`src/rtl/arm_ctrl_pkg.sv`:
```
// arm_ctrl_pkg: shared types and constants for the multicycle ARM controller.
//   - state_e    : sequencer states
//   - ALU_*      : ALUControl encodings
//   - IMM_*      : ImmSrc (extend mode) encodings
//   - OP_*       : instruction class field IR[27:26]
//   - COND_*     : condition codes IR[31:28]
//   - CMD_*      : data-processing commands funct[4:1]
//   - ctrl_t     : control fields registered in DECODE
//   - decode_ctrl / decode_illegal : pure decode helpers on the latched IR
package arm_ctrl_pkg;

  typedef enum logic [2:0] {
    FETCH  = 3'd0,
    DECODE = 3'd1,
    EXEC   = 3'd2,
    MEM    = 3'd3,
    RETIRE = 3'd4,
    TRAP   = 3'd5
  } state_e;

  localparam logic [3:0] ALU_ADD = 4'b0000;
  localparam logic [3:0] ALU_SUB = 4'b0001;
  localparam logic [3:0] ALU_AND = 4'b0010;
  localparam logic [3:0] ALU_ORR = 4'b0011;
  localparam logic [3:0] ALU_MOV = 4'b0100;

  localparam logic [1:0] IMM_DP  = 2'b00;
  localparam logic [1:0] IMM_MEM = 2'b01;
  localparam logic [1:0] IMM_BR  = 2'b10;

  localparam logic [1:0] OP_DP  = 2'b00;
  localparam logic [1:0] OP_MEM = 2'b01;
  localparam logic [1:0] OP_BR  = 2'b10;

  localparam logic [3:0] COND_EQ = 4'b0000;
  localparam logic [3:0] COND_NE = 4'b0001;
  localparam logic [3:0] COND_CS = 4'b0010;
  localparam logic [3:0] COND_CC = 4'b0011;
  localparam logic [3:0] COND_MI = 4'b0100;
  localparam logic [3:0] COND_PL = 4'b0101;
  localparam logic [3:0] COND_VS = 4'b0110;
  localparam logic [3:0] COND_VC = 4'b0111;
  localparam logic [3:0] COND_HI = 4'b1000;
  localparam logic [3:0] COND_LS = 4'b1001;
  localparam logic [3:0] COND_GE = 4'b1010;
  localparam logic [3:0] COND_LT = 4'b1011;
  localparam logic [3:0] COND_GT = 4'b1100;
  localparam logic [3:0] COND_LE = 4'b1101;
  localparam logic [3:0] COND_AL = 4'b1110;
  localparam logic [3:0] COND_NV = 4'b1111;

  localparam logic [3:0] CMD_AND = 4'b0000;
  localparam logic [3:0] CMD_SUB = 4'b0010;
  localparam logic [3:0] CMD_ADD = 4'b0100;
  localparam logic [3:0] CMD_CMP = 4'b1010;
  localparam logic [3:0] CMD_ORR = 4'b1100;
  localparam logic [3:0] CMD_MOV = 4'b1101;

  typedef struct packed {
    logic [3:0] alu_ctrl;
    logic       alu_src;
    logic [1:0] imm_src;
    logic [2:0] reg_src;
    logic       mem_to_reg;
    logic       reg_we;     // instruction intends a register write
    logic       flag_we;    // NZCV is updated at the end of EXEC
    logic       is_mem;
    logic       is_store;
    logic       is_branch;
    logic       rd15;       // destination is the PC
  } ctrl_t;

  function automatic ctrl_t decode_ctrl(input logic [31:0] ir);
    ctrl_t      c;
    logic [5:0] funct;
    logic [3:0] cmd;
    c     = '0;
    funct = ir[25:20];
    cmd   = funct[4:1];
    c.rd15 = (ir[15:12] == 4'hF);
    case (ir[27:26])
      OP_DP: begin
        c.alu_src = funct[5];
        c.flag_we = funct[0];
        c.reg_we  = 1'b1;
        case (cmd)
          CMD_ADD: c.alu_ctrl = ALU_ADD;
          CMD_SUB: c.alu_ctrl = ALU_SUB;
          CMD_AND: c.alu_ctrl = ALU_AND;
          CMD_ORR: c.alu_ctrl = ALU_ORR;
          CMD_MOV: c.alu_ctrl = ALU_MOV;
          CMD_CMP: begin
            c.alu_ctrl = ALU_SUB;
            c.reg_we   = 1'b0;
            c.flag_we  = 1'b1;
          end
          default: c.alu_ctrl = ALU_ADD;
        endcase
      end
      OP_MEM: begin
        c.alu_src  = 1'b1;
        c.imm_src  = IMM_MEM;
        c.alu_ctrl = funct[3] ? ALU_ADD : ALU_SUB;
        c.is_mem   = 1'b1;
        if (funct[0]) begin
          c.mem_to_reg = 1'b1;
          c.reg_we     = 1'b1;
        end else begin
          c.is_store = 1'b1;
          c.reg_src  = 3'b100;  // RA2 reads Rd as the store data
        end
      end
      OP_BR: begin
        c.imm_src   = IMM_BR;
        c.reg_src   = 3'b001;   // RA1 reads R15
        c.alu_src   = 1'b1;
        c.alu_ctrl  = ALU_ADD;
        c.is_branch = 1'b1;
      end
      default: c = '0;
    endcase
    return c;
  endfunction

  function automatic logic decode_illegal(input logic [31:0] ir);
    logic [3:0] cmd;
    logic       bad;
    cmd = ir[24:21];
    bad = (ir[31:28] == COND_NV) || (ir[27:26] == 2'b11);
    if (ir[27:26] == OP_DP) begin
      case (cmd)
        CMD_ADD, CMD_SUB, CMD_AND, CMD_ORR, CMD_CMP, CMD_MOV: ;
        default: bad = 1'b1;
      endcase
    end
    return bad;
  endfunction

endpackage

```
`src/rtl/cond_check.sv`:
```
// cond_check: combinational ARM condition evaluator.
//   cond    in  4  condition field IR[31:28]
//   nzcv    in  4  {N,Z,C,V} flag register
//   cond_ex out 1  instruction executes; 1111 is treated as never
module cond_check
  import arm_ctrl_pkg::*;
(
  input  logic [3:0] cond,
  input  logic [3:0] nzcv,
  output logic       cond_ex
);

  logic n, z, c, v;
  assign {n, z, c, v} = nzcv;

  always_comb begin
    cond_ex = 1'b0;
    case (cond)
      COND_EQ: cond_ex = z;
      COND_NE: cond_ex = ~z;
      COND_CS: cond_ex = c;
      COND_CC: cond_ex = ~c;
      COND_MI: cond_ex = n;
      COND_PL: cond_ex = ~n;
      COND_VS: cond_ex = v;
      COND_VC: cond_ex = ~v;
      COND_HI: cond_ex = c & ~z;
      COND_LS: cond_ex = ~c | z;
      COND_GE: cond_ex = (n == v);
      COND_LT: cond_ex = (n != v);
      COND_GT: cond_ex = ~z & (n == v);
      COND_LE: cond_ex = z | (n != v);
      COND_AL: cond_ex = 1'b1;
      default: cond_ex = 1'b0;
    endcase
  end

endmodule

```
`src/rtl/arm_mc_controller.sv`:
```
// arm_mc_controller: multicycle sequencer/decoder for the ARM datapath.
//   clk, rst (async, active-low)
//   instr_req/instr_valid/Instr : instruction fetch handshake
//   InstrQ                      : latched IR[23:0] to the datapath
//   ALUFlags                    : {N,Z,C,V} sampled at the end of EXEC
//   mem_req/mem_ready/MemWrite  : data memory handshake
//   PCWrite, PCSrc, MemtoReg, ALUSrc, RegWrite, ALUControl, ImmSrc, RegSrc
//                               : datapath controls
//   trap                        : sticky error (illegal instr or timeout)
module arm_mc_controller
  import arm_ctrl_pkg::*;
#(
  parameter int MEM_TIMEOUT = 255
) (
  input  logic        clk,
  input  logic        rst,
  output logic        instr_req,
  input  logic        instr_valid,
  input  logic [31:0] Instr,
  output logic [23:0] InstrQ,
  input  logic [3:0]  ALUFlags,
  output logic        mem_req,
  input  logic        mem_ready,
  output logic        MemWrite,
  output logic        PCWrite,
  output logic        PCSrc,
  output logic        MemtoReg,
  output logic        ALUSrc,
  output logic        RegWrite,
  output logic [3:0]  ALUControl,
  output logic [1:0]  ImmSrc,
  output logic [2:0]  RegSrc,
  output logic        trap
);

  localparam int CW = $clog2(MEM_TIMEOUT + 1);
  localparam logic [CW-1:0] TMO_LAST = CW'(MEM_TIMEOUT - 1);

  state_e        state_q, state_d;
  logic [31:0]   ir_q, ir_d;
  logic [3:0]    nzcv_q, nzcv_d;
  logic [CW-1:0] cnt_q, cnt_d;
  ctrl_t         ctrl_q, ctrl_d;
  logic          cond_ex_q, cond_ex_d;
  // Keeps instr_req low during reset and for the release cycle, so every
  // output is 0 while rst is asserted.
  logic          run_q;

  logic          cond_ex_w;
  logic          waiting;

  cond_check u_cond_check (
    .cond    (ir_q[31:28]),
    .nzcv    (nzcv_q),
    .cond_ex (cond_ex_w)
  );

  always_comb begin
    state_d   = state_q;
    ir_d      = ir_q;
    nzcv_d    = nzcv_q;
    ctrl_d    = ctrl_q;
    cond_ex_d = cond_ex_q;
    cnt_d     = cnt_q;
    waiting   = 1'b0;
    instr_req = 1'b0;
    mem_req   = 1'b0;
    MemWrite  = 1'b0;
    PCWrite   = 1'b0;
    RegWrite  = 1'b0;
    PCSrc     = 1'b0;
    trap      = 1'b0;

    case (state_q)
      FETCH: begin
        if (run_q) begin
          instr_req = 1'b1;
          if (instr_valid) begin
            ir_d    = Instr;
            state_d = DECODE;
          end else begin
            waiting = 1'b1;
          end
        end
      end
      DECODE: begin
        ctrl_d    = decode_ctrl(ir_q);
        cond_ex_d = cond_ex_w;
        if (decode_illegal(ir_q)) state_d = TRAP;
        else if (!cond_ex_w)      state_d = RETIRE;
        else                      state_d = EXEC;
      end
      EXEC: begin
        if (ctrl_q.flag_we) nzcv_d = ALUFlags;
        state_d = ctrl_q.is_mem ? MEM : RETIRE;
      end
      MEM: begin
        mem_req  = 1'b1;
        MemWrite = ctrl_q.is_store;
        if (mem_ready) state_d = RETIRE;
        else           waiting = 1'b1;
      end
      RETIRE: begin
        PCWrite  = 1'b1;
        RegWrite = ctrl_q.reg_we & cond_ex_q;
        PCSrc    = cond_ex_q & (ctrl_q.is_branch | (ctrl_q.reg_we & ctrl_q.rd15));
        state_d  = FETCH;
      end
      TRAP: begin
        trap = 1'b1;
      end
      default: state_d = TRAP;
    endcase

    // The counter holds the number of cycles already waited; the cycle that
    // would make it reach MEM_TIMEOUT abandons the handshake instead.
    if (waiting) begin
      if (cnt_q == TMO_LAST) state_d = TRAP;
      else                   cnt_d   = cnt_q + CW'(1);
    end
    if (state_d != state_q) cnt_d = '0;
  end

  always_ff @(posedge clk or negedge rst) begin
    if (!rst) begin
      state_q   <= FETCH;
      ir_q      <= '0;
      nzcv_q    <= '0;
      cnt_q     <= '0;
      ctrl_q    <= '0;
      cond_ex_q <= 1'b0;
      run_q     <= 1'b0;
    end else begin
      state_q   <= state_d;
      ir_q      <= ir_d;
      nzcv_q    <= nzcv_d;
      cnt_q     <= cnt_d;
      ctrl_q    <= ctrl_d;
      cond_ex_q <= cond_ex_d;
      run_q     <= 1'b1;
    end
  end

  assign InstrQ     = ir_q[23:0];
  assign MemtoReg   = ctrl_q.mem_to_reg;
  assign ALUSrc     = ctrl_q.alu_src;
  assign ALUControl = ctrl_q.alu_ctrl;
  assign ImmSrc     = ctrl_q.imm_src;
  assign RegSrc     = ctrl_q.reg_src;

endmodule

```
`config.mk`:
```
export PLATFORM = ihp-sg13g2
export DESIGN_NAME = arm_mc_controller
export DESIGN_NICKNAME = d
export VERILOG_FILES = /design/src/rtl/arm_ctrl_pkg.sv /design/src/rtl/cond_check.sv /design/src/rtl/arm_mc_controller.sv
export SDC_FILE = /design/constraint.sdc
export NUM_CORES = 1
export LEC_CHECK = 0
export BUFFER_PORTS_ARGS = -buffer_cell sg13g2_buf_2
export CORE_ASPECT_RATIO = 0.8
export CORE_MARGIN = 20
export CORE_UTILIZATION = 58
export DETAILED_ROUTE_END_ITERATION = 8
export PLACE_DENSITY = 0.85
export SETUP_SLACK_MARGIN = 0.4
export SYNTH_ARGS = -nofsm -noshare
export SYNTH_HDL_FRONTEND = slang
export SYNTH_SLANG_ARGS = --single-unit
```
`constraint.sdc`:
```
create_clock -name clk -period 2.4 [get_ports clk]
set_input_delay 0.48 -clock clk [delete_from_list [all_inputs] [get_ports clk]]
set_output_delay 0.48 -clock clk [all_outputs]
set_load 0.005 [all_outputs]
```
Yosys cells after proc, flatten, opt, wreduce, memory -nomap -nowiden
Cells that the tools add are included.
{"block": "classes", "addsub": 1, "eq_ne": 34, "mux": 42, "bitwise": 12, "reduce_logical": 12}
{"cell": "equality test 4 bit (second input constant)", "n": 12}
{"cell": "2-to-1 mux 3 bit", "n": 9}
{"cell": "2-to-1 mux 8 bit", "n": 3}
{"cell": "equality test 4 x 3 -> 1 bit (second input constant)", "n": 5}
{"cell": "2-to-1 mux 1 bit", "n": 20}
{"cell": "one-hot mux 3 bit (6 select lines)", "n": 1}
{"cell": "one-hot mux 1 bit (15 select lines)", "n": 1}
{"cell": "one-hot mux 5 bit (3 select lines)", "n": 1}
{"cell": "equality test 4 x 2 -> 1 bit (second input constant)", "n": 3}
{"cell": "one-hot mux 3 bit (4 select lines)", "n": 1}
{"cell": "one-hot mux 5 bit (2 select lines)", "n": 1}
{"cell": "adder 8 x 1 -> 8 bit (second input constant)", "n": 1}
{"cell": "equality test 8 bit (second input constant)", "n": 1}
{"cell": "zero test 4 bit", "n": 2}
{"cell": "equality test 3 x 2 -> 1 bit (second input constant)", "n": 2}
{"cell": "equality test 3 bit (second input constant)", "n": 2}
{"cell": "2-to-1 mux 2 bit", "n": 3}
{"cell": "OR reduction 6 bit", "n": 1}
{"cell": "AND 1 bit", "n": 5}
{"cell": "equality test 2 bit (second input constant)", "n": 2}
{"cell": "equality test 4 x 1 -> 1 bit (second input constant)", "n": 1}
{"cell": "NOT 1 bit", "n": 4}
{"cell": "one-hot mux 1 bit (2 select lines)", "n": 2}
{"cell": "AND reduction 2 bit", "n": 2}
{"cell": "14 further kinds", "n": 16}
{"block": "word_totals", "regBits": 66, "out_inout_bits": 42, "elab_cells": 118}

Logic depth before layout (Yosys ltp)
Gate-level depths: netlist (run 1).
{"block": "logic_depth", "depth_word": 12, "depth_mapped": 6, "mapped_depth_nobuf": 5}

Hierarchy
A second synthesis (run 1) with hierarchy kept.
{"block": "hier_totals", "cells_unflattened": 301, "hier_area_um2": 5519.2}
{"mod": "arm_mc_controller", "instances": 1, "cells_per_inst": 287, "area_per_inst_um2": 5381.3, "seq_area_each_um2": 2939.3}
{"mod": "cond_check", "instances": 1, "cells_per_inst": 14, "area_per_inst_um2": 137.9, "seq_area_each_um2": 0.0}

Worst setup path before layout (run 1)
Ideal clock, no wire load.
{"block": "synth_path", "kind": "in2reg", "start": "input port mem_ready", "end": "register cnt_q[0]", "setup_time_ns": 0.119, "arrival_ns": 1.098, "required_ns": 2.281, "slack_ns": 1.182, "cell_stages": 6, "n_path_buf": 1, "path_cell_list": "nor2b_1 > a22oi_1 > buf_4 > nor4_2 > nand2b_2 > nor2_1"}
{"block": "synth_via", "elab_chain_cells": 7}
{"element": "start: declaration", "line_no": "arm_mc_controller.sv:23", "text": "input logic mem_ready,"}
{"element": "2-to-1 mux 3 bit", "line_no": "arm_mc_controller.sv:100", "text": "if (mem_ready) state_d = RETIRE;"}
{"element": "one-hot mux 3 bit (6 select lines)", "line_no": "arm_mc_controller.sv:74", "text": "case (state_q)"}
{"element": "2-to-1 mux 3 bit", "line_no": "arm_mc_controller.sv:118", "text": "if (cnt_q == TMO_LAST) state_d = TRAP;"}
{"element": "2-to-1 mux 3 bit", "line_no": "arm_mc_controller.sv:117", "text": "if (waiting) begin"}
{"element": "!= test 3 bit", "line_no": "arm_mc_controller.sv:121", "text": "if (state_d != state_q) cnt_d = '0;"}
{"element": "!= test 2 x 1 -> 1 bit (no source line) or nonzero test 2 bit (tied branches)"}
{"element": "AND reduction 2 bit (no source line)"}
{"element": "end signal: assignment", "line_no": "arm_mc_controller.sv:137", "text": "cnt_q <= cnt_d;"}
{"element": "end: declaration", "line_no": "arm_mc_controller.sv:42", "text": "logic [CW-1:0] cnt_q, cnt_d;"}
Parallel ways exist; a longest one is shown, timed or not.
A chain may end at the register's enable or synchronous reset.

Worst setup path in the final report (run 1)
{"block": "layout_path", "start": "register state_q[0]", "end": "output port PCSrc"}
{"block": "layout_via", "elab_chain_cells": 2}
{"element": "start: declaration", "line_no": "arm_mc_controller.sv:39", "text": "state_e state_q, state_d;"}
{"element": "start signal: assignment", "line_no": "arm_mc_controller.sv:134", "text": "state_q <= state_d;"}
{"element": "equality test 3 bit", "line_no": "arm_mc_controller.sv:74"}
{"element": "2-to-1 mux 1 bit", "line_no": "arm_mc_controller.sv:74"}
{"element": "end: declaration", "line_no": "arm_mc_controller.sv:26", "text": "output logic PCSrc,"}
Every way passes these cells.

==> metrics, run 1 <==
largest net degree at the start of global routing=17; Clock Pin Slew Worst Setup and Hold Paths=0.03 ns; DRT iter0 DRCs=120; first-pass GRT wire length=15.1 mm; Starting Density=60.5%; Syn-to-layout area delta=17.8%; # nets final=413; CTS buffer count=17; setup_tns=0 ns; Synth Area per Inst=18.5 um^2; placed cell area=5980 um^2; WS Path Type=reg -> out; number of global-route vias before repair=2350; critical path endpoint category=output port; synth top area cells=dfrbpq_1, mux2_1, buf_1; aggregate global routing overflow=0; all-layer global routing usage=7.30%; fin crit share=68.9%; wire per inst=25.5 um; CTS Root Cell=buf_4; Tapcells=0; synthesized flop and latch total=60; final WL=9.58 mm; Min-Delay Path Class=reg -> reg; r2r endpoint=ir_q[17]; drc violations=0; Worst Hold Path EP=ctrl_q[4]; core box area=8980 um^2; CTS sink cnt=60; Yosys top cell by area=dfrbpq_1; synthesized area=5430 um^2; via count=2178; IO Count=82; DP Wirelength=7.70 mm; final setup violating endpoints=0; Inst Count DP=354; commonest non-fill, non-tap cells in the layout=buf_2, dfrbpq_1, mux2_1; Skew-Pair Late Insertion Delay=0.32 ns; min-delay src=ctrl_q[4]; fin util=71.2%; max-cap viol count=0; CTS tree=done; Fillers=391; sequential element share of the synthesized area=54.1%; post-cts repair resize count=0; GP Congestion=0.548; leak pwr=0.208 uW; data required time of the worst path=1.92 ns; postcts setup bufs=0; reg-to-reg slack, setup=0.98 ns; Least-Margin Pin Slew=0.228 ns; CP Max Fanout=8; max_slew headroom=90.9%; fmax=605 MHz; diodes inserted=0; status=finished, violations left; layout cell share with drive strength beyond 1=27.2%; pwr dens=338 nW/um^2; Final Hold Fails=0; Hold Slack=0.304 ns; Final Critical Period=1.65 ns; Clock H-tree levels=4; worst vdd ir=3880 uV; die height=127 um; Finished Cell Area=6400 um^2; ys flop type=dfrbpq_1; fin cells=375; CTS Hold Bufs=0; die width=148 um; Worst Hold Depth=2; startpoint types=register; WP data arrival=1.17 ns; Reg2Reg Depth=7; antenna violations before repair=0; worst r2r src=state_q[0]; die area=18800 um^2; Synth top area share=54.1%; clk_skew=0.00230 ns; drt pass-1 iters=4; commonest non-fill, non-tap cell in the layout=buf_2; max-fanout violation count=1; ANT nets after route=0; Std-Cell Rows=22; clock buffer depth=2; Yosys Warn Count=1; RSZ-0062 raised after global routing=no; PortBufs=79; Avg Vias per Cell=5.81; Distinct cells, synth=33; Final Max Slew Viols=0; failing checks=max-fanout violations; Cells after Synth=293
## stage by stage
step / setup WS (ns) / power, uW
after floorplan: 1.18 / 1360
after global placement: 0.972 / 1400
after detailed placement: 0.919 / 1400
after CTS: 0.731 / 2170
after global routing: 0.648 / 2210
final: 0.747 / 2160
## synth_stat cells, types with 6 or more instances
library cell / instances
nand2_1: 17
a21o_1: 6
and2_1: 10
nand2b_1: 6
nor2_1: 21
o21ai_1: 11
dfrbpq_1: 60
mux2_1: 37
a21oi_1: 7
nor3_1: 12
nor4_1: 6
xnor2_1: 7
buf_1: 37
nor2b_1: 7
inv_1: 11
## critical path: stages, from the launching register on
cell and delay, ns:
dfrbpq_1 0.17, buf_1 0.12, nor2_1 0.14, and2_1 0.16, nand2_1 0.07, nor2_1 0.09
buf_2 0.10
## registers in the layout, summed over array words and instances, names as in the netlist
register    cells
ALUControl      3
RegSrc          2
cnt_q           8
run_q           1
ir_q           32
MemtoReg        1
cond_ex_q       1
nzcv_q          4
state_q         3
ctrl_q          3
ALUSrc          1
ImmSrc          1
## logic make-up (layout without fill, tap and decap cells)
family / count (synthesis) / in the layout / share of synthesized area (%)
flip-flops: 60 / 60 / 54.1
other: 2 / 3 / 0.267
AO/OA/AOI/OAI: 29 / 29 / 5.54
multiplexers: 40 / 40 / 13.5
XOR/XNOR: 11 / 11 / 2.94
AND/OR/NAND/NOR: 97 / 97 / 16.2
buffers and inverters: 54 / 135 / 7.45
## area by class of cell
type                    instances  area [um^2]  share of cell area [%]
clock inverters                 4         21.8                   0.340
inverters                      11         59.9                   0.936
multi-input cells             177         2070                    32.4
flip-flops and latches         60         2940                    45.9
repair buffers                103          891                    13.9
tie cells                       3         21.8                   0.340
clock buffers                  17          392                    6.13
## routing by layer
metal   GRT usage (%)  vias up  wire (um)
Metal1              -     1175          -
Metal2           18.3      970       5150
Metal3           11.7       33       4290
Metal4              0        0        139
Metal5              0        -          0
## report_power, final
group	total (uW)	switching, uW	internal [uW]
clock network	775	270	505
registers	1350	0.370	1340
logic	39.2	19.8	19.3
## worst max-delay path by stage
| stage | startpoint | endpoint | slack (ns) |
|---|---|---|---|
| 2_1_floorplan | mem_ready | cnt_q[0] | 1.18 |
| 3_5_place_dp | mem_ready | cnt_q[4] | 0.92 |
| 4_1_cts | state_q[0] | PCSrc | 0.73 |
| 3_3_place_gp | mem_ready | cnt_q[2] | 0.97 |
| 5_1_grt | state_q[0] | PCSrc | 0.65 |
| 6_report | state_q[0] | PCSrc | 0.75 |
Note: power is estimated with default switching activity, not from simulation.
==> run 2: changes to the inputs <==
--- a/config.mk
+++ b/config.mk
@@ -8,9 +8,9 @@
 export BUFFER_PORTS_ARGS = -buffer_cell sg13g2_buf_2
 export CORE_ASPECT_RATIO = 0.8
 export CORE_MARGIN = 20
-export CORE_UTILIZATION = 58
+export CORE_UTILIZATION = 49
 export DETAILED_ROUTE_END_ITERATION = 8
-export PLACE_DENSITY = 0.85
+export PLACE_DENSITY = 0.76
 export SETUP_SLACK_MARGIN = 0.4
 export SYNTH_ARGS = -nofsm -noshare
 export SYNTH_HDL_FRONTEND = slang
==> constraint.sdc (replaced) <==
create_clock -name clk -period 1.4 [get_ports clk]
set_input_delay 0.28 -clock clk [delete_from_list [all_inputs] [get_ports clk]]
set_output_delay 0.28 -clock clk [all_outputs]
set_load 0.005 [all_outputs]
==> run 2 against run 1 <==
- the run still ends with max-fanout violations unresolved
- combinational power up 86%
- cell count up 15%
- via count up 15%
- first-iteration DRC count up 8.3%
- critical path depth up 4
- clock power up 88%
- sequential share of layout area down 5.8 points
- highest routed layer unchanged
- largest power group unchanged
- non-clock buffer count up 46
- largest cell class unchanged
- sequential power up 71%
- clock-buffer cell count up 10
- clock skew up 0.0032 ns
==> metrics, run 2 (synthesis gave the netlist of run 1 again) <==
diodes inserted=0 (unchanged); CTS buffer count=17 (unchanged); pwr dens=521 nW/um^2 (+54%); failing checks=max-fanout violations; Worst Hold Depth=3 (+1); gr busiest metal=Metal2; layout cell share with drive strength beyond 1=42.7% (+15 points); Std-Cell Rows=24 (+9.1%); Comb pwr share=1.9% (about the same); ANT nets after route=0 (unchanged); die width=158 um (+6.4%); clock buffer depth=2 (unchanged); sequential fraction of design power=60.0% (-2.3 points); Clk network pwr share=38.1% (+2.2 points); final WL=11.4 mm (+19%); Largest register FFs=32 (unchanged); GP Congestion=0.538 (-1.8%); Final Max Slew Viols=0 (unchanged); reg-to-reg slack, setup=0.17 ns (-0.81 ns); die area=21200 um^2 (+13%); leak pwr=0.262 uW (+26%); Final Critical Period=1.23 ns; DP Wirelength=7.80 mm (+1.2%); largest net degree at the start of global routing=17 (unchanged); Metal3 global-route usage=11.4% (-0.34 points); aggregate global routing overflow=0 (unchanged); WP data arrival=1.45 ns (+0.28 ns); DRT iter0 DRCs=130 (+8.3%); Biggest register=ir_q; Hold Slack=0.118 ns (-0.186 ns); IO Count=82 (unchanged); Least-Margin Pin Slew=0.231 ns (+0.00262 ns); biggest regs=ir_q (32), cnt_q (8), nzcv_q (4); CP Max Fanout=5 (-3); drc violations=0 (unchanged); status=finished, violations left; critical path endpoint category=register; all-layer global routing usage=7.17% (-0.13 points); Top cell by count, worst path=buf_8; # nets final=459 (+11%); Metal4 Use GR=0.0654% (+0.065 points); die height=134 um (+6.0%); Switch Pwr=554 uW (+91%); Avg Vias per Cell=5.81 (about the same); CP bufs+invs=5 (+3); final setup violating endpoints=0 (unchanged); CTS Root Cell=buf_4; Clock Pin Slew Worst Setup and Hold Paths=0.03 ns (about the same); Skew-Pair Late Insertion Delay=0.33 ns (about the same); setup_tns=0 ns (unchanged); Fillers=482 (+23%); number of global-route vias before repair=2574 (+9.5%); CTS tree=done; max-cap viol count=0 (unchanged); antenna violations before repair=0 (unchanged); Syn-to-layout area delta=35.9%; Starting Density=51.1% (-9.4 points); worst r2r src=state_q[0]; Tapcells=0 (unchanged); Reg2Reg Depth=10 (+3); critical path's slowest cell=dfrbpq_2; largest stage delay on the critical path=0.20 ns (+0.03 ns); RSZ-0062 raised after global routing=yes; PortBufs=79 (unchanged); fin crit share=88.2%; r2r endpoint=cnt_q[0]; Clock H-tree levels=4 (unchanged); Worst Hold Path EP=nzcv_q[1]; startpoint types=register; worst vdd ir=6450 uV (+66%); commonest non-fill, non-tap cells in the layout=buf_2, dfrbpq_1, buf_1; register area=2960 um^2 (+0.80%); first-pass GRT wire length=16.7 mm (+11%); wire per inst=26.5 um (+3.6%); Min-Delay Path Class=in -> reg; Final Hold Fails=0 (unchanged); WS Path Type=reg -> reg; crit-path cells=buf_8 -> buf_8 -> nor2b_2 -> a22oi_1 -> buf_1 -> buf_8 -> buf_1 -> nor2_1 -> xnor2_1 -> nor2_2; multi-input logic area=2250 um^2 (+8.6%); fmax=810 MHz; CTS sink cnt=60 (unchanged); clk_skew=0.00548 ns (+0.00318 ns); Int Power=3290 uW (+76%); Switching Fraction=14.4% (+0.96 points); max_slew headroom=90.8% (-0.10 points); delay-heaviest family, CP=buffers and inverters; via count=2502 (+15%); core box area=10600 um^2 (+18%); commonest non-fill, non-tap cell in the layout=buf_2; drt pass-1 iters=4 (unchanged); grt Metal2 use=18.0% (-0.35 points); min-delay src=ALUFlags[1]; max-fanout violation count=1 (unchanged); data required time of the worst path=1.61 ns (-0.31 ns)
==> run 2: power by group through the flow <==
stage | Clock, uW | Combinational [uW] | Sequential, uW
global route | 1550 | 79.6 | 2310
finish | 1460 | 72.9 | 2310
CTS | 1480 | 71.4 | 2310
global placement | 0 | 68.4 | 2330
detailed placement | 0 | 70.4 | 2330
floorplan | 0 | 4.72 | 2330
==> run 2: layout make-up <==
cell class	instances	share of cell area, %
clock buffer	27	6.29
sequential	60	40.1
inverter	11	0.836
tie	3	0.295
multi-input combinational	177	30.5
timing repair buffer	149	21.7
clock inverter	4	0.295
==> run 2: worst register-to-register path, stage by stage (launching register included) <==
cell and delay (ns):
dfrbpq_2 0.20, buf_8 0.08, buf_8 0.07, nor2b_2 0.08, a22oi_1 0.16, buf_1 0.14
buf_8 0.09, buf_1 0.07, nor2_1 0.04, xnor2_1 0.12, nor2_2 0.06
==> run 2: worst max path at each step <==
stage                     slack, ns         from   endpoint  cells after the start
after floorplan                0.38     ir_q[30]  cond_ex_q                      5
final                          0.17   state_q[0]   cnt_q[0]                     10
after detailed placement       0.21  instr_valid   cnt_q[3]                      7
after CTS                      0.19   state_q[2]   RegWrite                      4
after global placement         0.24     cnt_q[2]   cnt_q[5]                      5
after global routing           0.12   state_q[0]   cnt_q[0]                     10
==> run 2: per-layer routing <==
| layer | share of wire (%) | wire [um] |
|---|---|---|
| Metal2 | 54 | 6160 |
| Metal3 | 42 | 4840 |
| Metal4 | 3.5 | 397 |
| Metal5 | 0 | 0 |
==> run 2: stage by stage <==
step	cell area [um^2]	power, uW	setup slack [ns]	instances	util [%]
floorplan	5450	2330	0.381	294	-
global placement	6050	2400	0.243	360	57.0
detailed placement	6050	2400	0.214	360	57.0
CTS	6980	3860	0.188	417	65.7
global route	7380	3940	0.123	431	69.5
finish	7380	3840	0.166	431	69.5
==> run 2: timing repair <==
item / 4_1_cts / 5_1_grt
setup endpoints to repair: 54 / 62
setup buffers: 26 / 14
pin swaps: 22 / 22
hold buffers: 0 / 0
resized for setup: 50 / 41
==> run 3: changes to the inputs <==
--- a/config.mk
+++ b/config.mk
@@ -8,9 +8,9 @@
 export BUFFER_PORTS_ARGS = -buffer_cell sg13g2_buf_2
 export CORE_ASPECT_RATIO = 0.8
 export CORE_MARGIN = 20
-export CORE_UTILIZATION = 49
+export CORE_UTILIZATION = 58
 export DETAILED_ROUTE_END_ITERATION = 8
-export PLACE_DENSITY = 0.76
+export PLACE_DENSITY = 0.85
 export SETUP_SLACK_MARGIN = 0.4
 export SYNTH_ARGS = -nofsm -noshare
 export SYNTH_HDL_FRONTEND = slang
==> constraint.sdc (replaced) <==
create_clock -name clk -period 1.6 [get_ports clk]
set_input_delay 0.32 -clock clk [delete_from_list [all_inputs] [get_ports clk]]
set_output_delay 0.32 -clock clk [all_outputs]
set_load 0.005 [all_outputs]
==> run 3 against run 2 <==
- sequential power is 13% lower
- clock-buffer cell count down 10
- clock skew up 0.0018 ns
- utilization rose by 5.4 points
- largest power group unchanged
- clock power is 20% lower
- global-route usage is 0.61 points higher
- hold slack improved by 0.038 ns
- via count shrank 6.2%
- combinational power fell by 18%
- non-clock buffer count down 21
- critical endpoint is now RegWrite
- highest routed layer is now Metal5
- sequential share of layout area rose by 3.7 points
- sequential cell count stayed put
- the run still ends with max-fanout violations unresolved
==> metrics, run 3 (synthesis gave the netlist of run 1 again) <==
max-fanout violation count=1 (unchanged); Worst Hold Path EP=nzcv_q[1]; Std-Cell Rows=22 (-8.3%); Reg2Reg Depth=8 (-2); via count=2346 (-6.2%); startpoint types=register; Worst Slack Setup Final=0.294 ns (+0.128 ns); reg-to-reg slack, setup=0.36 ns (+0.19 ns); failing checks=max-fanout violations; min-delay src=ALUFlags[1]; RSZ-0062 raised after global routing=yes; Clock Pin Slew Worst Setup and Hold Paths=0.03 ns (about the same); DP Wirelength=7.75 mm (-0.68%); Metal2 WL=5.82 mm (-5.6%); IO Count=82 (unchanged); CTS buffer count=17 (unchanged); Biggest register=ir_q; Tapcells=0 (unchanged); Skew-Pair Late Insertion Delay=0.33 ns (about the same); Metal3 WL post-DR=4.57 mm (-5.8%); all-layer global routing usage=7.78% (+0.61 points); status=finished, violations left; dpl ws=0.312 ns (+0.0975 ns); commonest non-fill, non-tap cell in the layout=buf_2; CTS sink cnt=60 (unchanged); die area=18800 um^2 (-11%); Syn-to-layout area delta=23.8%; layout cell share with drive strength beyond 1=33.3% (-9.4 points); drt pass-1 iters=4 (unchanged); CTS Hold Bufs=0 (unchanged); wire per inst=26.9 um (+1.6%); data required time of the worst path=1.28 ns (-0.33 ns); CTS tree=done; core box area=8980 um^2 (-15%); Least-Margin Pin Slew=0.242 ns (+0.0116 ns); die width=148 um (-6.0%); Starting Density=60.5% (+9.4 points); commonest non-fill, non-tap cells in the layout=buf_2, dfrbpq_1, mux2_1; leak pwr=0.189 uW (-28%); die height=127 um (-5.7%); # nets final=438 (-4.6%); first-pass GRT wire length=15.8 mm (-5.1%); largest net degree at the start of global routing=17 (unchanged); pwr dens=483 nW/um^2 (-7.3%); fin crit share=81.6%; number of global-route vias before repair=2362 (-8.2%); clk_skew=0.00726 ns (+0.00178 ns); clock buffer depth=2 (unchanged); worst vdd ir=6160 uV (-4.6%); Largest register FFs=32 (unchanged); PortBufs=79 (unchanged); Max Used Layer=Metal5; Final Max Slew Viols=0 (unchanged); Metal4 Wirelength=360 um (-9.3%); biggest regs=ir_q (32), cnt_q (8), nzcv_q (4); Min-Delay Path Class=in -> reg; Avg Vias per Cell=5.87 (+1.0%); max_slew headroom=90.3% (-0.46 points); WS Path Type=reg -> out; drc violations=0 (unchanged); fmax=766 MHz; final WL=10.7 mm (-5.7%); Worst Hold Depth=3 (unchanged); diodes inserted=0 (unchanged); Final Hold Fails=0 (unchanged); max-cap viol count=0 (unchanged); CTS Root Cell=buf_4; Clock H-tree levels=4 (unchanged); CP Max Fanout=4 (-1); aggregate global routing overflow=0 (unchanged); final setup violating endpoints=0 (unchanged); critical path endpoint category=output port; DRT iter0 DRCs=136 (+4.6%); r2r endpoint=state_q[2]; Final Critical Period=1.31 ns; GP Congestion=0.549 (+2.1%); worst r2r src=state_q[0]; antenna violations before repair=0 (unchanged); setup_tns=0 ns (unchanged); WP data arrival=0.99 ns (-0.46 ns); ANT nets after route=0 (unchanged)
run 3: cell types whose count changed in the layout (fill, tap and decap cells not counted), sizes merged:
cell and delta:
buf -31
run 3: how the worst max path moves through the flow:
stage                     from   endpoint  slack [ns]
floorplan             ir_q[30]  cond_ex_q        0.52
global placement     mem_ready   cnt_q[6]        0.37
detailed placement  state_q[0]   cnt_q[5]        0.31
CTS                 state_q[0]   RegWrite        0.34
global route        state_q[1]      PCSrc        0.24
finish              state_q[1]   RegWrite        0.29
run 3: final cells by class:
cell class                      count  area (um^2)
Clock buffer                       17          392
Clock inverter                      4         21.8
Fill cell                         380         2260
Inverter                           11         59.9
Multi-Input combinational cell    177         2150
Sequential cell                    60         2950
Tie cell                            3         21.8
Timing Repair Buffer              128         1130
run 3: per-stage QoR:
step	instances	hold slack [ns]	util, %	instance area (um^2)	power (uW)
2_1_floorplan	294	0.260	-	5440	2040
3_3_place_gp	352	0.278	66.6	5980	2090
3_5_place_dp	352	0.286	66.6	5980	2100
4_1_cts	390	0.145	73.1	6560	3260
5_1_grt	400	0.142	74.9	6720	3320
6_report	400	0.156	74.9	6720	3250
run 3: layer usage:
metal   GRT usage (%)  vias to the layer above
Metal5              0                        -
Metal1              -                     1222
Metal3           11.9                       69
Metal4              0                        2
Metal2           20.4                     1053
run 3: where the power goes:
part,switching (uW),internal (uW)
Combinational,30.3,29.2
Sequential,0.630,2020
Clock,410,759
run 3: worst max-delay path: stages (launching register included):
cell	delay, ns
dfrbpq_2	0.20
nor2_2	0.08
and2_2	0.15
and3_1	0.14
buf_2	0.08
run 3: repair_timing:
item | CTS | global route
endpoints found under the setup margin | 29 | 43
hold endpoints to repair | 0 | 0
pin swaps | 9 | 8
setup buffers | 17 | 10
gates resized for setup | 13 | 16
